### config.mk
export PLATFORM = asap7
export DESIGN_NAME = residue_mersenne_seq
export DESIGN_NICKNAME = d
export VERILOG_FILES = /design/src/rtl/residue_pkg.sv /design/src/rtl/residue_fold.sv /design/src/rtl/residue_mersenne_seq.sv
export SDC_FILE = /design/constraint.sdc
export NUM_CORES = 1
export LEC_CHECK = 0
export BUFFER_PORTS_ARGS = -buffer_cell BUFx2_ASAP7_75t_R
export CAP_MARGIN = 20
export CORE_AREA = 1.2 1.2 8.7 11.9
export CORNER = TC
export DETAILED_ROUTE_END_ITERATION = 7
export DIE_AREA = 0 0 9.9 13.1
export PLACE_DENSITY_LB_ADDON = 0.12
export SLEW_MARGIN = 25
export SYNTH_ARGS = -nofsm -noshare
export SYNTH_HDL_FRONTEND = slang
export SYNTH_SLANG_ARGS = --single-unit
### constraint.sdc
# times in ps, capacitances in fF
create_clock -name clk -period 980 [get_ports clk]
set_input_delay 0 -clock clk [delete_from_list [all_inputs] [get_ports clk]]
set_output_delay 0 -clock clk [all_outputs]
set_load 2 [all_outputs]
### src/rtl/residue_pkg.sv
// Shared types and elaboration-time helpers for the Mersenne-modulus residue unit.
package residue_pkg;

  typedef enum logic [1:0] {
    StIdle,
    StRun,
    StDone
  } state_e;

  // Modulus M = 2^k - 1.
  function automatic int unsigned modulus(input int unsigned k);
    return (32'd1 << k) - 32'd1;
  endfunction

  // End-around-carry passes needed to bring any sw-bit sum below 2^k.
  // Extra passes are harmless: a reduced value passes through unchanged.
  function automatic int unsigned eac_iters(input int unsigned k, input int unsigned sw);
    longint unsigned b;
    int unsigned     n;
    b = (64'd1 << sw) - 64'd1;
    n = 0;
    while (b >= (64'd1 << (k + 1))) begin
      b = ((64'd1 << k) - 64'd1) + (b >> k);
      n++;
    end
    return n + 2;
  endfunction

endpackage

### src/rtl/residue_fold.sv
// Combinational fold: adds NDIG K-bit digits into a K-bit accumulator modulo 2^K - 1.
module residue_fold
  import residue_pkg::*;
#(
  parameter int unsigned K    = 3,
  parameter int unsigned NDIG = 4
) (
  input  logic [K-1:0]      acc_i,
  input  logic [NDIG*K-1:0] digits_i,
  output logic [K-1:0]      acc_o
);

  localparam int unsigned SumW  = K + $clog2(NDIG + 2);
  localparam int unsigned Iters = eac_iters(K, SumW);

  logic [SumW-1:0] sum;

  // Result may be all-ones, which stands for zero until canonicalised.
  always_comb begin
    sum = SumW'(acc_i);
    for (int unsigned i = 0; i < NDIG; i++) begin
      sum = sum + SumW'(digits_i[i*K +: K]);
    end
    for (int unsigned j = 0; j < Iters; j++) begin
      sum = SumW'(sum[K-1:0]) + (sum >> K);
    end
    acc_o = sum[K-1:0];
  end

endmodule

### src/rtl/residue_mersenne_seq.sv
// Multi-cycle A mod (2^K - 1): folds CHUNK bits per clock, valid/ready on both sides.
module residue_mersenne_seq
  import residue_pkg::*;
#(
  parameter int unsigned W     = 48,
  parameter int unsigned CHUNK = 12,
  parameter int unsigned K     = 3
) (
  input  logic         clk,
  input  logic         rst,
  input  logic         in_valid,
  output logic         in_ready,
  input  logic [W-1:0] in_data,
  output logic         out_valid,
  input  logic         out_ready,
  output logic [K-1:0] out_res
);

  localparam int unsigned NChunk = W / CHUNK;
  localparam int unsigned NDig   = CHUNK / K;
  localparam int unsigned CntW   = (NChunk > 1) ? $clog2(NChunk) : 1;
  localparam logic [K-1:0] Mod   = K'(modulus(K));

  if (K < 2) begin : g_bad_k
    $error("K must be at least 2");
  end
  if (CHUNK == 0 || (W % CHUNK) != 0) begin : g_bad_w
    $error("W must be a non-zero multiple of CHUNK");
  end
  if ((CHUNK % K) != 0) begin : g_bad_chunk
    $error("CHUNK must be a multiple of K");
  end

  state_e          state_q;
  logic [W-1:0]    sreg_q;
  logic [K-1:0]    acc_q;
  logic [CntW-1:0] cnt_q;
  logic            in_ready_q;
  logic            out_valid_q;
  logic [K-1:0]    out_res_q;
  logic [K-1:0]    fold_acc;

  residue_fold #(
    .K   (K),
    .NDIG(NDig)
  ) u_fold (
    .acc_i   (acc_q),
    .digits_i(sreg_q[CHUNK-1:0]),
    .acc_o   (fold_acc)
  );

  always_ff @(posedge clk) begin
    if (rst) begin
      state_q     <= StIdle;
      sreg_q      <= '0;
      acc_q       <= '0;
      cnt_q       <= '0;
      in_ready_q  <= 1'b1;
      out_valid_q <= 1'b0;
      out_res_q   <= '0;
    end else begin
      unique case (state_q)
        StIdle: begin
          if (in_valid && in_ready_q) begin
            sreg_q     <= in_data;
            acc_q      <= '0;
            cnt_q      <= '0;
            in_ready_q <= 1'b0;
            state_q    <= StRun;
          end
        end
        StRun: begin
          acc_q  <= fold_acc;
          sreg_q <= sreg_q >> CHUNK;
          cnt_q  <= cnt_q + CntW'(1);
          if (cnt_q == CntW'(NChunk - 1)) begin
            // Result is canonicalised once here so out_res stays stable in DONE.
            out_res_q   <= (fold_acc == Mod) ? '0 : fold_acc;
            out_valid_q <= 1'b1;
            state_q     <= StDone;
          end
        end
        StDone: begin
          if (out_ready) begin
            out_valid_q <= 1'b0;
            in_ready_q  <= 1'b1;
            state_q     <= StIdle;
          end
        end
        default: begin
          state_q     <= StIdle;
          in_ready_q  <= 1'b1;
          out_valid_q <= 1'b0;
        end
      endcase
    end
  end

  assign in_ready  = in_ready_q;
  assign out_valid = out_valid_q;
  assign out_res   = out_res_q;

endmodule

### asap7_excerpts/config.mk
# Some lines of asap7/config.mk
# A value set with ?= is a default, which the design's own settings replace.
export DONT_USE_CELLS          = *x1p*_ASAP7* *xp*_ASAP7*
export DONT_USE_CELLS          += SDF* ICG*
export IO_PLACER_H             ?= M4
export IO_PLACER_V             ?= M5
export MIN_ROUTING_LAYER       ?= M2
export MIN_CLK_ROUTING_LAYER   ?= M4
export MAX_ROUTING_LAYER       ?= M7
### asap7_excerpts/tech.lef
# Some lines of asap7/lef/asap7_tech_1x_201209.lef
LAYER M2
  TYPE ROUTING ;
  DIRECTION HORIZONTAL ;
  WIDTH 0.018 ;
  PITCH 0.045 0.036 ;
END M2
LAYER M3
  TYPE ROUTING ;
  DIRECTION VERTICAL ;
  PITCH 0.036 ;
  WIDTH 0.018 ;
END M3
LAYER M4
  TYPE ROUTING ;
  DIRECTION HORIZONTAL ;
  PITCH 0.048 ;
  WIDTH 0.024 ;
END M4
LAYER M5
  TYPE ROUTING ;
  DIRECTION VERTICAL ;
  PITCH 0.048 ;
  WIDTH 0.024 ;
END M5
LAYER M6
  TYPE ROUTING ;
  DIRECTION HORIZONTAL ;
  PITCH 0.064 ;
  WIDTH 0.032 ;
END M6
LAYER M7
  TYPE ROUTING ;
  DIRECTION VERTICAL ;
  PITCH 0.064 ;
  WIDTH 0.032 ;
  TYPE ROUTING ;
  DIRECTION VERTICAL ;
END M7
# Some lines of asap7/lef/asap7sc7p5t_28_R_1x_220121a.lef
SITE asap7sc7p5t
  CLASS CORE ;
  SIZE 0.054 BY 0.270 ;
END asap7sc7p5t
### asap7_excerpts/setRC.tcl
# Some lines of asap7/setRC.tcl
# kohm/um and fF/um, for estimates until the routed wires are extracted.
set_layer_rc -layer M2 -resistance 4.62311E-02 -capacitance 1.84542E-01
set_layer_rc -layer M3 -resistance 3.63251E-02 -capacitance 1.53955E-01
set_layer_rc -layer M4 -resistance 2.03083E-02 -capacitance 1.89434E-01
set_layer_rc -layer M5 -resistance 1.93005E-02 -capacitance 1.71593E-01
set_layer_rc -layer M6 -resistance 1.18619E-02 -capacitance 1.76146E-01
set_layer_rc -layer M7 -resistance 1.25311E-02 -capacitance 1.47030E-01
set_wire_rc -signal -resistance 3.23151E-02 -capacitance 1.73323E-01
set_wire_rc -clock -resistance 5.13971E-02 -capacitance 1.44549E-01
### asap7_excerpts/cells.lib
/* Excerpt of the cell library that the flow read, with its values unchanged. Cells: for some kinds
   of gate, the type with the most total area after synthesis (run 1). It also covers part of the
   worst setup path after layout (run 1). Delay tables are given for some arcs of that path, cut to
   the rows and columns near its slews and loads. Of an arc's conditions, only those that set its
   delay on the path are kept. All files have the units and conditions of the first. Everything else
   is left out. */
/* asap7/lib/NLDM/asap7sc7p5t_AO_RVT_TT_nldm_211120.lib.gz */
library (asap7sc7p5t_AO_RVT_TT_nldm_211120) {
  delay_model : table_lookup;
  capacitive_load_unit (1,ff);
  leakage_power_unit : "1pW";
  time_unit : "1ps";
  voltage_unit : "1V";
  nom_temperature : 25;
  nom_voltage : 0.7;
  operating_conditions (PVT_0P7V_25C) {
    process : 1;
    temperature : 25;
    voltage : 0.7;
  }
  cell (AOI211x1_ASAP7_75t_R) {
    area : 0.17496;
    leakage_power () {
      value : 89.8689;
    }
    pin (Y) {
      direction : output;
      function : "(!A1 * !B * !C) + (!A2 * !B * !C)";
      max_capacitance : 46.08;
    }
    pin (A1) {
      direction : input;
      capacitance : 0.821352;
    }
    pin (A2) {
      direction : input;
      capacitance : 0.905058;
    }
    pin (B) {
      direction : input;
      capacitance : 0.880672;
    }
    pin (C) {
      direction : input;
      capacitance : 0.96419;
    }
  }
}
/* asap7/lib/NLDM/asap7sc7p5t_OA_RVT_TT_nldm_211120.lib.gz */
library (asap7sc7p5t_OA_RVT_TT_nldm_211120) {
  lu_table_template (delay_template_7x7_x1) {
    variable_1 : input_net_transition;
    variable_2 : total_output_net_capacitance;
  }
  cell (OA211x2_ASAP7_75t_R) {
    area : 0.11664;
    leakage_power () {
      value : 158.446;
    }
    pin (Y) {
      direction : output;
      function : "(A1 * B * C) + (A2 * B * C)";
      max_capacitance : 92.16;
      timing () {
        related_pin : "A1";
        timing_sense : positive_unate;
        timing_type : combinational;
        cell_rise (delay_template_7x7_x1) {
          index_1 ("20, 40");
          index_2 ("1.44, 2.88, 5.76");
          values ( \
            "30.5091, 34.6449, 41.5378", \
            "36.2462, 40.3988, 47.3054" \
          );
        }
      }
    }
    pin (A1) {
      direction : input;
      capacitance : 0.488092;
    }
    pin (A2) {
      direction : input;
      capacitance : 0.516908;
    }
    pin (B) {
      direction : input;
      capacitance : 0.393812;
    }
    pin (C) {
      direction : input;
      capacitance : 0.404454;
    }
  }
}
/* asap7/lib/NLDM/asap7sc7p5t_SEQ_RVT_TT_nldm_220123.lib */
library (asap7sc7p5t_SEQ_RVT_TT_nldm_220123) {
  cell (DFFHQNx1_ASAP7_75t_R) {
    area : 0.2916;
    leakage_power () {
      value : 229.737;
    }
    pin (QN) {
      direction : output;
      function : "IQN";
      max_capacitance : 46.08;
    }
    pin (CLK) {
      direction : input;
      capacitance : 0.474736;
    }
    pin (D) {
      direction : input;
      capacitance : 0.558822;
    }
    ff (IQN,IQNN) {
      clocked_on : "CLK";
      next_state : "!D";
    }
  }
}
/* asap7/lib/NLDM/asap7sc7p5t_SIMPLE_RVT_TT_nldm_211120.lib.gz */
library (asap7sc7p5t_SIMPLE_RVT_TT_nldm_211120) {
  lu_table_template (delay_template_7x7_x1) {
    variable_1 : input_net_transition;
    variable_2 : total_output_net_capacitance;
  }
  cell (FAx1_ASAP7_75t_R) {
    area : 0.20412;
    pin (CON) {
      direction : output;
      function : "(!A * !B) + (!A * !CI) + (!B * !CI)";
      max_capacitance : 46.08;
      timing () {
        related_pin : "A";
        timing_sense : negative_unate;
        timing_type : combinational;
        when : "(B * !CI)";
        cell_rise (delay_template_7x7_x1) {
          index_1 ("10, 20");
          index_2 ("2.88, 5.76");
          values ( \
            "38.1244, 60.7281", \
            "41.0582, 63.6835" \
          );
        }
      }
    }
    pin (SN) {
      direction : output;
      function : "(A * B * !CI) + (A * !B * CI) + (!A * B * CI) + (!A * !B * !CI)";
      max_capacitance : 46.08;
    }
    pin (A) {
      direction : input;
      capacitance : 1.82696;
    }
    pin (B) {
      direction : input;
      capacitance : 1.99671;
    }
    pin (CI) {
      direction : input;
      capacitance : 1.49446;
    }
  }
  cell (NAND2x1_ASAP7_75t_R) {
    area : 0.08748;
    leakage_power () {
      value : 91.2355;
    }
    pin (Y) {
      direction : output;
      function : "(!A) + (!B)";
      max_capacitance : 46.08;
      timing () {
        related_pin : "A";
        timing_sense : negative_unate;
        timing_type : combinational;
        cell_fall (delay_template_7x7_x1) {
          index_1 ("20, 40");
          index_2 ("1.44, 2.88");
          values ( \
            "13.1409, 17.5877", \
            "16.3091, 21.5071" \
          );
        }
      }
    }
    pin (A) {
      direction : input;
      capacitance : 0.990183;
    }
    pin (B) {
      direction : input;
      capacitance : 0.990331;
    }
  }
  cell (XNOR2x1_ASAP7_75t_R) {
    area : 0.17496;
    pin (Y) {
      direction : output;
      function : "(A * B) + (!A * !B)";
      max_capacitance : 46.08;
      timing () {
        related_pin : "A";
        timing_sense : positive_unate;
        timing_type : combinational;
        when : "B";
        cell_rise (delay_template_7x7_x1) {
          index_1 ("40, 80");
          index_2 ("1.44, 2.88, 5.76");
          values ( \
            "30.9303, 34.5007, 40.7418", \
            "38.1069, 41.7571, 48.1008" \
          );
        }
      }
    }
    pin (A) {
      direction : input;
      capacitance : 1.51956;
    }
    pin (B) {
      direction : input;
      capacitance : 1.51635;
    }
  }
}
After elaboration in Yosys (flattened, before gate mapping)
Index checks and enable logic that the tools add are counted.

Bitwise logic cells: 2. Mux-type cells: 17. Reduce and logical (&&, ||, !) cells: 8. Add/sub/neg operators: 8. Equal/unequal tests: 7.

Operators with widths (number): 48-bit case mux with 2 select lines (1); 48-bit 2-to-1 mux (1); 6-bit by 3-bit adder with 6-bit output (3); 3-bit by 3-bit adder with 4-bit output (3); 3-bit AND reduction (3); 2-bit 2-to-1 mux (4); 3-bit 2-to-1 mux (2); 2-bit != test, second input constant (3); 1-bit case mux with 3 select lines (2); 2-bit case mux with 3 select lines (1); 3-bit case mux with 2 select lines (1); 2-bit equality test, second input constant (2); 1-bit 2-to-1 mux (4); 2-bit case mux with 2 select lines (1); 2-bit AND reduction (2); 3-bit by 1-bit adder with 3-bit output (1); 3-bit equality test, second input constant (1); 2-bit by 1-bit adder with 2-bit output, second input constant (1); 2-bit by 1-bit equality test with 1-bit output, second input constant (1); 2-bit logical NOT (1); 1-bit inverter (2); 2-bit nonzero test (1); 1-bit logical AND (1).

Input bits: 52. Register bits: 60. Output and inout port bits: 5.

Longest topological paths before layout
Gate-level depths: netlist (run 1).

Depth after elaboration: 9. Depth in mapped cells: 16.

Cells and area by module
From an unflattened synthesis (run 1), not the netlist that was laid out.

Cells, all modules: 402. Area, all modules: 50.520 um2.

By module, submodules not included: residue_mersenne_seq (times used 1, area each 44.702 um2, cells each 352); residue_fold (times used 1, area each 5.817 um2, cells each 50).

Least setup slack after synthesis (run 1)
Ideal clock, no wire load.

Path type: flip-flop to flip-flop. From: reg sreg_q[0]. To: reg out_res_q[2] (netlist: out_res[2]). Data arrival time: 651.4 ps. Path slack: 310.7 ps. Buffers on the path: 0. Stages on the path, launching flop included: 17. Required time: 962.1 ps. Path through: DFFHQNx1 OR2x2 FAx1 INVx1 FAx1 INVx1 FAx1 INVx1 FAx1 FAx1 XNOR2x1 XNOR2x1 NAND2x1 FAx1 INVx1 OA211x2 OA21x2.

Word-level cells in the longest chain between the ends: 9.

Ends and longest elaborated chain: start, declared (line residue_mersenne_seq.sv:35) `logic [W-1:0] sreg_q;`; start signal, assigned (line residue_mersenne_seq.sv:65) `sreg_q <= in_data;`; start signal, assigned (line residue_mersenne_seq.sv:74) `sreg_q <= sreg_q >> CHUNK;`; 3-bit by 3-bit adder with 4-bit output * (line residue_fold.sv:22) `sum = sum + SumW'(digits_i[i*K +: K]);`; 6-bit by 3-bit adder with 6-bit output * (3 in a row) (line residue_fold.sv:22); 3-bit by 3-bit adder with 4-bit output * (2 in a row) (line residue_fold.sv:25) `sum = SumW'(sum[K-1:0]) + (sum >> K);`; 3-bit by 1-bit adder with 3-bit output * (line residue_fold.sv:25); 3-bit equality test (line residue_mersenne_seq.sv:78) `out_res_q <= (fold_acc == Mod) ? '0 : fold_acc;`; 3-bit 2-to-1 mux * (line residue_mersenne_seq.sv:78); end signal, assigned (line residue_mersenne_seq.sv:78); end, declared (line residue_mersenne_seq.sv:40) `logic [K-1:0] out_res_q;`.

Mark *: on every way between the ends. The rest lies on a longest branch, timed or not. A chain may end at the register's enable or synchronous reset.

Worst setup path after layout (run 1)
Same ends and word-level chain as after synthesis.

The excerpt's cells in the synthesized netlist (run 1)
Cells by type: DFFHQNx1 (number 60, area of all instances 17.496 um2); AOI211x1 (number 36, area of all instances 6.299 um2); OA211x2 (number 38, area of all instances 4.432 um2); NAND2x1 (number 42, area of all instances 3.674 um2); FAx1 (number 9, area of all instances 1.837 um2); XNOR2x1 (number 3, area of all instances 0.525 um2); other types (26) (number 142, area of all instances 12.728 um2); total (number 330, area of all instances 46.991 um2).

Slew, load and delay along the final worst setup path (run 1)
Loads are pin plus wire capacitance. Wire resistance can move a delay away from a plain table lookup.

Path type: flip-flop to flip-flop. Clock arrival at the launching flip-flop: 60.3 ps.

Arcs: DFFHQNx1 (timing arc CLK->QN, edges rise->fall, input wire delay 0.0 ps, input slew 28.7 ps, fanout 3, output load 2.37 fF, arc delay 63.4 ps); OR2x2 (timing arc B->Y, edges fall->fall, input wire delay 0.1 ps, input slew 32.0 ps, fanout 1, output load 1.83 fF, arc delay 31.8 ps); FAx1 (timing arc CI->CON, edges fall->rise, input wire delay 0.2 ps, input slew 13.1 ps, fanout 1, output load 0.72 fF, arc delay 21.0 ps); INVx1 (timing arc A->Y, edges rise->fall, input wire delay 0.0 ps, input slew 37.1 ps, fanout 1, output load 1.58 fF, arc delay 17.8 ps); FAx1 (timing arc CI->CON, edges fall->rise, input wire delay 0.1 ps, input slew 19.8 ps, fanout 4, output load 3.80 fF, arc delay 47.6 ps); FAx1 (timing arc CON->SN, edges rise->fall, input wire delay 0.0 ps, input slew 85.7 ps, fanout 1, output load 0.69 fF, arc delay 24.0 ps); INVx1 (timing arc A->Y, edges fall->rise, input wire delay 0.0 ps, input slew 29.9 ps, fanout 1, output load 1.57 fF, arc delay 18.5 ps); FAx1 (timing arc CI->CON, edges rise->fall, input wire delay 0.1 ps, input slew 21.6 ps, fanout 4, output load 4.19 fF, arc delay 39.6 ps); FAx1 (timing arc CON->SN, edges fall->rise, input wire delay 0.0 ps, input slew 67.8 ps, fanout 1, output load 0.71 fF, arc delay 26.5 ps); INVx1 (timing arc A->Y, edges rise->fall, input wire delay 0.0 ps, input slew 37.8 ps, fanout 1, output load 1.58 fF, arc delay 17.9 ps); FAx1 (timing arc CI->CON, edges fall->rise, input wire delay 0.1 ps, input slew 19.9 ps, fanout 4, output load 3.98 fF, arc delay 48.9 ps); FAx1 (timing arc CON->SN, edges rise->fall, input wire delay 0.0 ps, input slew 90.7 ps, fanout 2, output load 2.81 fF, arc delay 42.2 ps); FAx1 (timing arc CI->CON, edges fall->rise, input wire delay 0.2 ps, input slew 85.5 ps, fanout 2, output load 2.29 fF, arc delay 55.8 ps); XNOR2x1 (timing arc A->Y, edges rise->rise, input wire delay 0.1 ps, input slew 72.4 ps, fanout 1, output load 1.57 fF, arc delay 37.0 ps); XNOR2x1 (timing arc B->Y, edges rise->rise, input wire delay 0.1 ps, input slew 31.4 ps, fanout 2, output load 2.18 fF, arc delay 28.8 ps); NAND2x1 (timing arc A->Y, edges rise->fall, input wire delay 0.3 ps, input slew 29.3 ps, fanout 1, output load 1.88 fF, arc delay 16.0 ps); FAx1 (timing arc A->CON, edges fall->rise, input wire delay 0.1 ps, input slew 17.6 ps, fanout 4, output load 3.77 fF, arc delay 47.3 ps); FAx1 (timing arc CON->SN, edges rise->fall, input wire delay 0.0 ps, input slew 83.9 ps, fanout 3, output load 2.74 fF, arc delay 40.6 ps); INVx1 (timing arc A->Y, edges fall->rise, input wire delay 0.1 ps, input slew 83.7 ps, fanout 2, output load 2.00 fF, arc delay 32.7 ps); OA211x2 (timing arc A1->Y, edges rise->rise, input wire delay 0.1 ps, input slew 38.9 ps, fanout 1, output load 0.79 fF, arc delay 34.0 ps); OA21x2 (timing arc A2->Y, edges rise->rise, input wire delay 0.1 ps, input slew 11.8 ps, fanout 1, output load 0.61 fF, arc delay 20.4 ps).

Data arrival time: 774.0 ps. Required time: 1031.8 ps. Path slack: 257.9 ps.

==> run_results.csv, run 1 <==
group,metric,value,unit
grt,top_usage_layer,"M3",
power_and_ir_drop,swShare,0.376,
yosys,synth_fp_nets,391,
yosys,yosys_warnings,1,
sta,skew,5.95,ps
grt,grt_pass1_vias,3417,
yosys,synth.distinct_cells,32,
sta,finalHoldViolations,0,
clock_network,clock-sinks,60,
die,placementRows,39,
yosys,synth_cells,330,
place,place_hpwl,583,um
critical_path,worstPathMaxFanout,4,
sta,setup_ws,258,ps
critical_path,crit_path_start,"sreg_q[0]",
sta,fin_crit,722,ps
die,chipWidth,9.90,um
clock_network,cts_buffers,9,
clock_network,cts_root_buf,"BUFx2",
die,die_y,13.1,um
outcome,outcome,"finished clean",
critical_path,path_delay_family,"adder cells",
clock_network,path_clk_slew,30,ps
clock_network,hold_buffers,101,
yosys,ys_seq_elements,60,
grt,grt_use_m2,0.181,
critical_path,cpMaxStageDelayCell,"FAx1",
grt,grt_pass1_wl,1.52,mm
critical_path,r2r_slack,258,ps
power_and_ir_drop,p_switching,0.102,mW
drt,wl_m4,58,um
grt,grt_remaining_overflow,0,
sta,slew_violations,0,
critical_path,critPathCapture,"out_res[2]",
drt,wl_per_cell,1.64,um
place,io_buffers,56,
clock_network,cts_tree,"done",
critical_path,worst-setup-path-type,"flop to flop",
critical_path,r2r-start,"sreg_q[0]",
drt,wl_m3,491,um
critical_path,crit_top_cell,"FAx1",
finish,layout_commonest_cell,"BUFx2",
drt,drc,0,
critical_path,crit_cells,16,
yosys,avgSynthCellArea,0.142,um2
die,ioPinCount,57,
power_and_ir_drop,p_clk_frac,0.201,
finish,postLayoutCellArea,60.1,um2
yosys,synth_area_leaders,"DFFHQNx1 (37%), AOI211x1 (13%), OA211x2 (9.4%)",
drt,viasPerCell,6.16,
power_and_ir_drop,vdd_ir_drop_max,0.00244,V
grt,gr-usage-all-layers,0.0912,
power_and_ir_drop,p_seq_frac,0.334,
sta,whs,6.42,ps
yosys,yosysTopAreaCellShare,0.372,
clock_network,cts_setup_buffers,0,
yosys,ys_seq_area_frac,0.372,
sta,slew_headroom,0.309,
sta,setup_tns,0,ps
critical_path,rr_worst_depth,16,
finish,areaGrowthSynthToFinish,28.0,%
critical_path,cp_cell_sequence,"OR2x2, FAx1, INVx1, FAx1, INVx1, FAx1, INVx1, FAx1, FAx1, XNOR2x1, XNOR2x1, NAND2x1, FAx1, INVx1, OA211x2, OA21x2",
die,dieArea,130,um2
clock_network,htree_num_levels,3,
finish,fin_nets,538,
critical_path,endpoint_kind,"flop",
clock_network,cts_resized,0,
power_and_ir_drop,power_density,4520,mW/mm2
drt,wl_m2,322,um
grt,use_m3,0.200,
place,routabilityCongestion,0.587,
critical_path,critical_path_arrival,774,ps
sta,finalCritPeriodShare,0.737,
power_and_ir_drop,p_leak,45.8,nW
sta,tightest_slew,221,ps
place,dpl_cell_area,50.8,um2
grt,m4_usage,0.0227,
sta,max_freq,1.38,GHz
critical_path,r2r-end,"out_res[2]",
drt,drt-initial-drc-count,70,
critical_path,startpoint_type,"flop",
finish,final_cell_mix,"BUFx2 (171), DFFHQNx1 (60), NAND2x1 (42)",
grt,grt_max_degree,57,
power_and_ir_drop,p_int,0.170,mW
finish,n_antenna_cell,0,
sta,finalSetupViolCount,0,
die,initial_core_util,0.599,
power_and_ir_drop,combPwrFrac,0.464,
critical_path,worst-path-buf-inv,4,
yosys,synth_top_area_cell,"DFFHQNx1",
die,core,78.5,um2
place,pre_cts_ws,257,ps
drt,via_count,3447,
drt,drt-total-wl,920,um
sta,rsz0062_at_grt,"no",
drt,ant_nets,0,
yosys,synth_area,47.0,um2
drt,drtPass1Iterations,4,
worst_hold_path,holdCritPathClass,"input port to flop",
finish,layout-drive-gt1-share,0.527,
critical_path,slowest_delay,91,ps
critical_path,required,1032,ps
clock_network,cts_buffer_depth,2,
run,drv_cap,0,
clock_network,clock_latency,62,ps
==> cells in the mapped netlist <==
| cell | instances |
|---|---|
| AND2x2 | 16 |
| AND3x1 | 6 |
| FAx1 | 9 |
| AO21x1 | 6 |
| INVx4 | 1 |
| AND2x4 | 1 |
| AOI21x1 | 2 |
| BUFx4f | 3 |
| OA211x2 | 38 |
| AOI211x1 | 36 |
| XNOR2x1 | 3 |
| AO21x2 | 1 |
| AND4x2 | 1 |
| AO32x1 | 4 |
| BUFx3 | 1 |
| DFFHQNx1 | 60 |
| AO22x1 | 12 |
| NAND2x1 | 42 |
| OA21x2 | 9 |
| OR3x1 | 4 |
| MAJx2 | 2 |
| NOR2x1 | 2 |
| OAI21x1 | 4 |
| XNOR2x2 | 3 |
| AOI221x1 | 1 |
| BUFx6f | 1 |
| BUFx2 | 18 |
| INVx1 | 37 |
| OR2x2 | 2 |
| BUFx12f | 3 |
| INVx2 | 1 |
| XOR2x2 | 1 |
==> per-layer routing <==
layer | up-vias | share of wire
M1 | 1422 | -
M2 | 1820 | 0.35
M3 | 157 | 0.53
M4 | 48 | 0.063
M5 | 0 | 0.050
M6 | 0 | 0
M7 | - | 0
==> final cells by class <==
cell class | instances | area (um2)
clock buffers | 14 | 1.56
flip-flops and latches | 60 | 17.5
clock inverters | 2 | 0.146
multi-input cells | 205 | 25.0
fillers | 374 | 18.3
repair buffers | 162 | 11.8
well taps | 78 | 2.27
inverters | 39 | 1.76
==> how the worst min path moves through the flow <==
stage / from / endpoint / slack (ps) / cells past startpoint
after floorplan: in_data[36] / sreg_q[36] / 26 / 2
after global placement: in_data[47] / sreg_q[47] / 42 / 3
after detailed placement: in_data[43] / sreg_q[43] / 42 / 3
after CTS: in_data[43] / sreg_q[43] / 1 / 5
after global routing: in_data[36] / sreg_q[36] / 0.6 / 5
final: in_data[41] / sreg_q[41] / 6 / 5
==> logic make-up (layout without fill, tap and decap cells) <==
group	count (synthesis)	count (layout)	synth area share
AOI/OAI and AO/OA	113	113	0.324
xor gates and xnor gates	7	7	0.0248
adders and majority gates	11	11	0.0447
buffers and inverters	65	217	0.0946
DFF	60	60	0.372
and+or+nand+nor	74	74	0.140
==> worst reg2reg max path, stage by stage, from the launching register on <==
cell and delay (ps):
DFFHQNx1 63, OR2x2 32, FAx1 21, INVx1 18, FAx1 72, INVx1 19
FAx1 66, INVx1 18, FAx1 91, FAx1 56, XNOR2x1 37, XNOR2x1 29
NAND2x1 16, FAx1 88, INVx1 33, OA211x2 34, OA21x2 20
==> through the flow <==
step                      power [mW]  utilization  cells
final                          0.272        0.766    560
after global routing           0.282        0.766    560
after floorplan                0.203            -    330
after CTS                      0.271        0.763    557
after detailed placement       0.212        0.648    440
after global placement         0.211        0.648    440
==> state kept, by name, summed over array words and instances (netlist names) <==
| name | cells |
|---|---|
| acc_q | 3 |
| cnt_q | 2 |
| in_ready | 1 |
| out_res | 3 |
| out_valid | 1 |
| sreg_q | 48 |
| state_q | 2 |
==> power by group through the flow <==
stage	clock network (mW)	registers (mW)	logic, mW
global route	0.0573	0.0915	0.133
floorplan	0	0.0930	0.110
global placement	0	0.0939	0.117
finish	0.0547	0.0909	0.126
detailed placement	0	0.0940	0.118
CTS	0.0548	0.0909	0.125
No activity file was read; power rests on OpenSTA's default activity.
==> inputs of run 2 (changes only) <==
--- a/config.mk
+++ b/config.mk
@@ -5,12 +5,13 @@
 export SDC_FILE = /design/constraint.sdc
 export NUM_CORES = 1
 export LEC_CHECK = 0
+export ABC_AREA = 1
 export BUFFER_PORTS_ARGS = -buffer_cell BUFx2_ASAP7_75t_R
 export CAP_MARGIN = 20
-export CORE_AREA = 1.2 1.2 8.7 11.9
+export CORE_AREA = 1.2 1.2 9.1 12.4
 export CORNER = TC
 export DETAILED_ROUTE_END_ITERATION = 7
-export DIE_AREA = 0 0 9.9 13.1
+export DIE_AREA = 0 0 10.3 13.6
 export PLACE_DENSITY_LB_ADDON = 0.12
 export SLEW_MARGIN = 25
 export SYNTH_ARGS = -nofsm -noshare
==> constraint.sdc (replaced) <==
# times in ps, capacitances in fF
create_clock -name clk -period 710 [get_ports clk]
set_input_delay 0 -clock clk [delete_from_list [all_inputs] [get_ports clk]]
set_output_delay 0 -clock clk [all_outputs]
set_load 2 [all_outputs]
==> run_results.csv, run 2 <==
group,metric,value,unit
outcome,outcome,"finished clean",
clock_network,clock-sinks,60,
die,initial_core_util,0.582,
die,core,84.6,um2
sta,finalSetupViolCount,0,
critical_path,startpoint_type,"flop",
sta,fin_crit,636,ps
finish,top_register,"sreg_q",
finish,n_antenna_cell,0,
sta,slew_violations,0,
yosys,yosys.area_share.simple,0.154,
drt,drt-total-wl,936,um
clock_network,clock_latency,62,ps
critical_path,worst-setup-path-type,"flop to flop",
sta,max_freq,1.57,GHz
yosys,synth_comb_area_leader,"compound AO/OA/AOI/OAI gates",
clock_network,cts_buffer_depth,2,
place,routabilityCongestion,0.574,
grt,gr-usage-all-layers,0.0863,
die,placementRows,40,
clock_network,cts_resized,0,
clock_network,path_clk_slew,20,ps
yosys,synth_area_leaders,"DFFHQNx1 (36%), AOI21x1 (11%), OA21x2 (9.7%)",
sta,rsz0062_at_grt,"no",
critical_path,critical_path_arrival,680,ps
sta,tightest_slew,172,ps
clock_network,cts_tree,"done",
finish,postLayoutCellArea,64.3,um2
grt,grt_pass1_vias,3899,
place,place_hpwl,620,um
critical_path,worstPathMaxFanout,5,
drt,drtPass1Iterations,4,
critical_path,endpoint_kind,"flop",
grt,grt_max_degree,49,
grt,grt_pass1_wl,1.61,mm
yosys,ys_seq_elements,60,
yosys,async_flop_share,0,
finish,fillerInstances,441,
finish,layout_commonest_cell,"BUFx2",
sta,finalCritPeriodShare,0.895,
yosys,synth_most_common_cell,"DFFHQNx1",
clock_network,cts_buffers,9,
sta,finalHoldViolations,0,
sta,slew_headroom,0.462,
yosys,synth-compound-area-share,0.346,
drt,ant_nets,0,
run,drv_cap,0,
finish,final_cell_mix,"BUFx2 (155), DFFHQNx1 (60), NAND2x1 (47), AOI21x1 (47), OA21x2 (47)",
sta,skew,5.13,ps
clock_network,htree_num_levels,3,
grt,grt_remaining_overflow,0,
finish,fin_nets,603,
yosys,yosysTopAreaCellShare,0.356,
yosys,synth_area,49.2,um2
yosys,synth_ff_type,"DFFHQNx1",
die,die_y,13.6,um
sta,setup_tns,0,ps
power_and_ir_drop,vdd_ir_drop_max,0.00317,V
yosys,synth.distinct_cells,23,
yosys,synth_top_area_cell,"DFFHQNx1",
drt,drc,0,
yosys,avgSynthCellArea,0.125,um2
finish,layout-drive-gt1-share,0.468,
finish,final_util,0.760,
place,io_buffers,56,
drt,viasPerCell,6.04,
drt,wl_per_cell,1.49,um
yosys,synth_cells,395,
power_and_ir_drop,power_density,6620,mW/mm2
drt,drt-initial-drc-count,80,
die,ioPinCount,57,
place,dpl_cell_area,53.9,um2
yosys,synth-xor-area-share,0.0199,
drt,via_count,3785,
die,chipWidth,10.3,um
yosys,ys_seq_area_frac,0.356,
yosys,synthAdderAreaFrac,0.0400,
finish,areaGrowthSynthToFinish,30.6,%
critical_path,required,754,ps
power_and_ir_drop,p_leak,53.0,nW
finish,largest_reg_flops,48,
die,dieArea,140,um2
yosys,synth_common_cells,"DFFHQNx1 (60), AOI21x1 (47), NAND2x1 (47), OA21x2 (47), INVx1 (42)",
yosys,yosys_warnings,1,
yosys,synth_fp_nets,456,
clock_network,cts_root_buf,"BUFx4",
worst_hold_path,holdCritPathClass,"input port to flop",
## run 2: final timing paths
path | from | end | slack [ps] | cells after the start
max | acc_q[0] | out_res[0] | 74 | 20
min | rst | acc_q[0] | 7 | 2
max reg2reg | acc_q[0] | out_res[0] | 74 | 20
min reg2reg | in_ready | in_ready | 52 | 1
## run 2: final cells by class
type | instances | area, um2 | area share
clock buffers | 16 | 2.42 | 0.0377
inverters | 43 | 1.91 | 0.0297
repair buffers | 165 | 12.5 | 0.195
well taps | 80 | 2.33 | 0.0363
flip-flops and latches | 60 | 17.5 | 0.272
multi-input cells | 263 | 27.6 | 0.429
## run 2: report_power, final
part           leakage (nW)  internal (mW)  switching [mW]
registers              13.5          0.117         0.00831
logic                  36.2         0.0837           0.114
clock network          3.29         0.0655          0.0366
total                  53.0          0.266           0.159
## run 2: cell families after synthesis
group / Yosys count
simple gates: 86
buf+inv: 72
xor+xnor: 6
fa+ha+maj: 10
flops: 60
compound gates: 161
## run 2: repair_timing
item / 4_1_cts / 5_1_grt
hold endpoints to repair: 50 / 0
hold buffers: 98 / 0
setup buffers: 0 / 3
endpoints found under the setup margin: 0 / 4
## run 2: critical path, stage by stage, from the launching register on
cell      delay [ps]
DFFHQNx1          58
INVx1             18
NAND2x1           20
FAx1              19
INVx1             19
FAx1              46
INVx1             20
FAx1              76
INVx1             20
FAx1              49
BUFx3             27
FAx1              21
BUFx3             32
AOI21x1           22
OAI21x1           20
FAx1              57
INVx1             26
NOR2x1            25
NOR2x1            17
OAI21x1           14
AOI21x1           13
## run 2: routing by layer
layer / routed length, um / global-route usage
M5: 37 / 0.0353
M4: 57 / 0.0257
M7: 0 / 0
M3: 503 / 0.194
M2: 338 / 0.163
M6: 0 / 0
## run 2: stage by stage
step | cells | power (mW) | hold WS, ps | setup WS [ps]
CTS | 622 | 0.422 | 3.57 | 20.5
detailed placement | 508 | 0.314 | 43.4 | 28.6
global route | 627 | 0.440 | 5.40 | 33.1
global placement | 508 | 0.312 | 43.0 | 44.3
floorplan | 395 | 0.294 | 24.4 | 48.7
finish | 627 | 0.425 | 7.38 | 74.2
==> inputs of run 3 (changes only) <==
--- a/config.mk
+++ b/config.mk
@@ -8,12 +8,14 @@
 export ABC_AREA = 1
 export BUFFER_PORTS_ARGS = -buffer_cell BUFx2_ASAP7_75t_R
 export CAP_MARGIN = 20
-export CORE_AREA = 1.2 1.2 9.1 12.4
+export CORE_AREA = 1.2 1.2 9.9 13.5
 export CORNER = TC
 export DETAILED_ROUTE_END_ITERATION = 7
-export DIE_AREA = 0 0 10.3 13.6
+export DIE_AREA = 0 0 11.1 14.7
 export PLACE_DENSITY_LB_ADDON = 0.12
 export SLEW_MARGIN = 25
 export SYNTH_ARGS = -nofsm -noshare
 export SYNTH_HDL_FRONTEND = slang
+export SYNTH_HIERARCHICAL = 1
+export SYNTH_MINIMUM_KEEP_SIZE = 0
 export SYNTH_SLANG_ARGS = --single-unit
==> run_results.csv, run 3 <==
group,metric,value,unit
outcome,outcome,"finished clean",
finish,top_register,"sreg_q",
sta,slew_violations,0,
critical_path,endpoint_kind,"flop",
finish,layout_commonest_cell,"BUFx2",
place,routabilityCongestion,0.524,
clock_network,clock_latency,61,ps
grt,grt_pass1_wl,1.86,mm
finish,fin_nets,712,
yosys,yosysTopAreaCellShare,0.291,
drt,drtPass1Iterations,2,
sta,fin_crit,655,ps
finish,final_util,0.715,
die,dieArea,163,um2
critical_path,cpMaxStageDelayCell,"FAx1",
sta,finalHoldViolations,0,
sta,max_freq,1.53,GHz
die,core,105,um2
clock_network,cts_buffer_depth,2,
critical_path,worst-path-buf-inv,7,
sta,finalCritPeriodShare,0.923,
yosys,synth_common_cells,"OAI21x1 (118), INVx1 (81), DFFHQNx1 (60), NOR2x1 (48), NAND2x1 (46)",
yosys,synth_area_leaders,"DFFHQNx1 (29%), OAI21x1 (23%), NOR2x2 (8.7%)",
clock_network,path_clk_slew,20,ps
yosys,ys_seq_area_frac,0.291,
grt,grt_pass1_vias,4373,
clock_network,cts_resized,0,
grt,grt_max_degree,42,
critical_path,path_delay_family,"adder cells",
sta,slew_headroom,0.298,
grt,grt_remaining_overflow,0,
yosys,ys_seq_elements,60,
sta,finalSetupViolCount,0,
finish,layout-drive-gt1-share,0.401,
sta,rsz0062_at_grt,"no",
finish,final_cell_mix,"BUFx2 (182), OAI21x1 (118), INVx1 (80)",
drt,wl_m2,367,um
drt,wl_m4,57,um
drt,drc,0,
drt,via_count,4315,
sta,setup_tns,0,ps
drt,viasPerCell,5.78,
clock_network,cts_root_buf,"BUFx4",
critical_path,worst-setup-path-type,"flop to flop",
power_and_ir_drop,power_density,6010,mW/mm2
clock_network,cts_tree,"done",
finish,largest_reg_flops,48,
critical_path,cp_cell_sequence,"INVx1, INVx1, FAx1, INVx1, FAx1, FAx1, BUFx3, FAx1, INVx1, AOI21x1, OAI21x1, FAx1, NAND2x1, INVx1, AOI21x1, NOR2x2, INVx1, OA21x2, NAND2x1, AOI21x1",
die,ioPinCount,57,
drt,drt-initial-drc-count,42,
sta,tightest_slew,225,ps
clock_network,clock-sinks,60,
yosys,synth.distinct_cells,23,
worst_hold_path,holdCritPathClass,"input port to flop",
drt,wl_per_cell,1.45,um
grt,gr-usage-all-layers,0.0875,
drt,ant_nets,0,
finish,areaGrowthSynthToFinish,24.9,%
place,place_hpwl,728,um
die,initial_core_util,0.572,
yosys,synth_most_common_cell,"OAI21x1",
die,placementRows,45,
critical_path,startpoint_type,"flop",
critical_path,worstPathMaxFanout,4,
yosys,synth_area,60.1,um2
sta,whs,6.90,ps
place,io_buffers,56,
yosys,synth_ff_type,"DFFHQNx1",
power_and_ir_drop,p_leak,58.9,nW
sta,skew,4.17,ps
power_and_ir_drop,vdd_ir_drop_max,0.00209,V
clock_network,htree_num_levels,3,
critical_path,slowest_delay,88,ps
yosys,synth_cells,482,
yosys,avgSynthCellArea,0.125,um2
run,drv_cap,0,
die,chipWidth,11.1,um
clock_network,cts_buffers,9,
finish,n_antenna_cell,0,
yosys,yosys_warnings,33,
critical_path,critical_path_arrival,708,ps
yosys,synth_fp_nets,543,
critical_path,crit_top_cell,"INVx1",
critical_path,required,763,ps
die,die_y,14.7,um
drt,drt-total-wl,1.08,mm
yosys,async_flop_share,0,
yosys,synth_top_area_cell,"DFFHQNx1",
drt,wl_m3,609,um
[run 3: repair_timing]
action	in CTS	in global routing
endpoints found under the setup margin	0	3
setup buffers	0	2
hold endpoints to repair	58	0
hold buffers	123	0
[run 3: area by class of cell]
cell class	count	area, um2
tap	90	2.62
multi-input combinational	307	35.0
sequential	60	17.5
timing repair buffer	188	14.4
fill	574	29.9
clock buffer	16	1.69
inverter	85	3.83
[run 3: logic make-up (layout without fill, tap and decap cells)]
| logic type | Yosys count | after routing | share of synthesized area |
|---|---|---|---|
| buffers and inverters | 115 | 289 | 0.126 |
| AND/OR/NAND/NOR | 135 | 135 | 0.233 |
| AO/OA/AOI/OAI | 155 | 155 | 0.298 |
| flip-flops | 60 | 60 | 0.291 |
| adder cells (fa/ha/maj) | 10 | 10 | 0.0328 |
| XOR/XNOR | 7 | 7 | 0.0187 |
[run 3: report_power, final]
part	switching [mW]	internal [mW]	leakage, nW
Combinational	0.147	0.106	43.3
Clock	0.0350	0.0403	2.00
Sequential	0.00658	0.117	13.6
Total	0.188	0.263	58.9
[run 3: final timing paths]
| check | from | end | slack, ps | cells after the start |
|---|---|---|---|---|
| min reg2reg | in_ready | in_ready | 66 | 1 |
| max reg2reg | sreg_q[2] | out_res[1] | 55 | 20 |
| max | sreg_q[2] | out_res[1] | 55 | 20 |
| min | in_data[16] | sreg_q[16] | 7 | 7 |
[run 3: through the flow]
step                cell area [um2]  cells  setup slack, ps  total power [mW]
floorplan                      60.1    482             57.6             0.343
detailed placement             63.7    603             17.7             0.360
CTS                            74.4    742             12.0             0.444
finish                         75.1    746             54.7             0.451
global route                   75.1    746             22.6             0.468
global placement               63.4    601             41.4             0.357
[run 3: metal layers]
layer,vias to the layer above,track usage,part of all wire
M1,1811,-,-
M2,2303,0.168,0.34
M3,151,0.197,0.56
M4,50,0.0217,0.053
M5,0,0.0346,0.046
M6,0,0,0
M7,-,0,0
[run 3: worst register-to-register path, stage by stage (launching register included)]
cell      delay, ps
DFFHQNx1         51
INVx1            14
INVx1            17
FAx1             55
INVx1            17
FAx1             72
FAx1             88
BUFx3            29
FAx1             42
INVx1            36
AOI21x1          28
OAI21x1          24
FAx1             39
NAND2x1          24
INVx1            16
AOI21x1          15
NOR2x2           16
INVx1            13
OA21x2           25
NAND2x1          12
AOI21x1          13
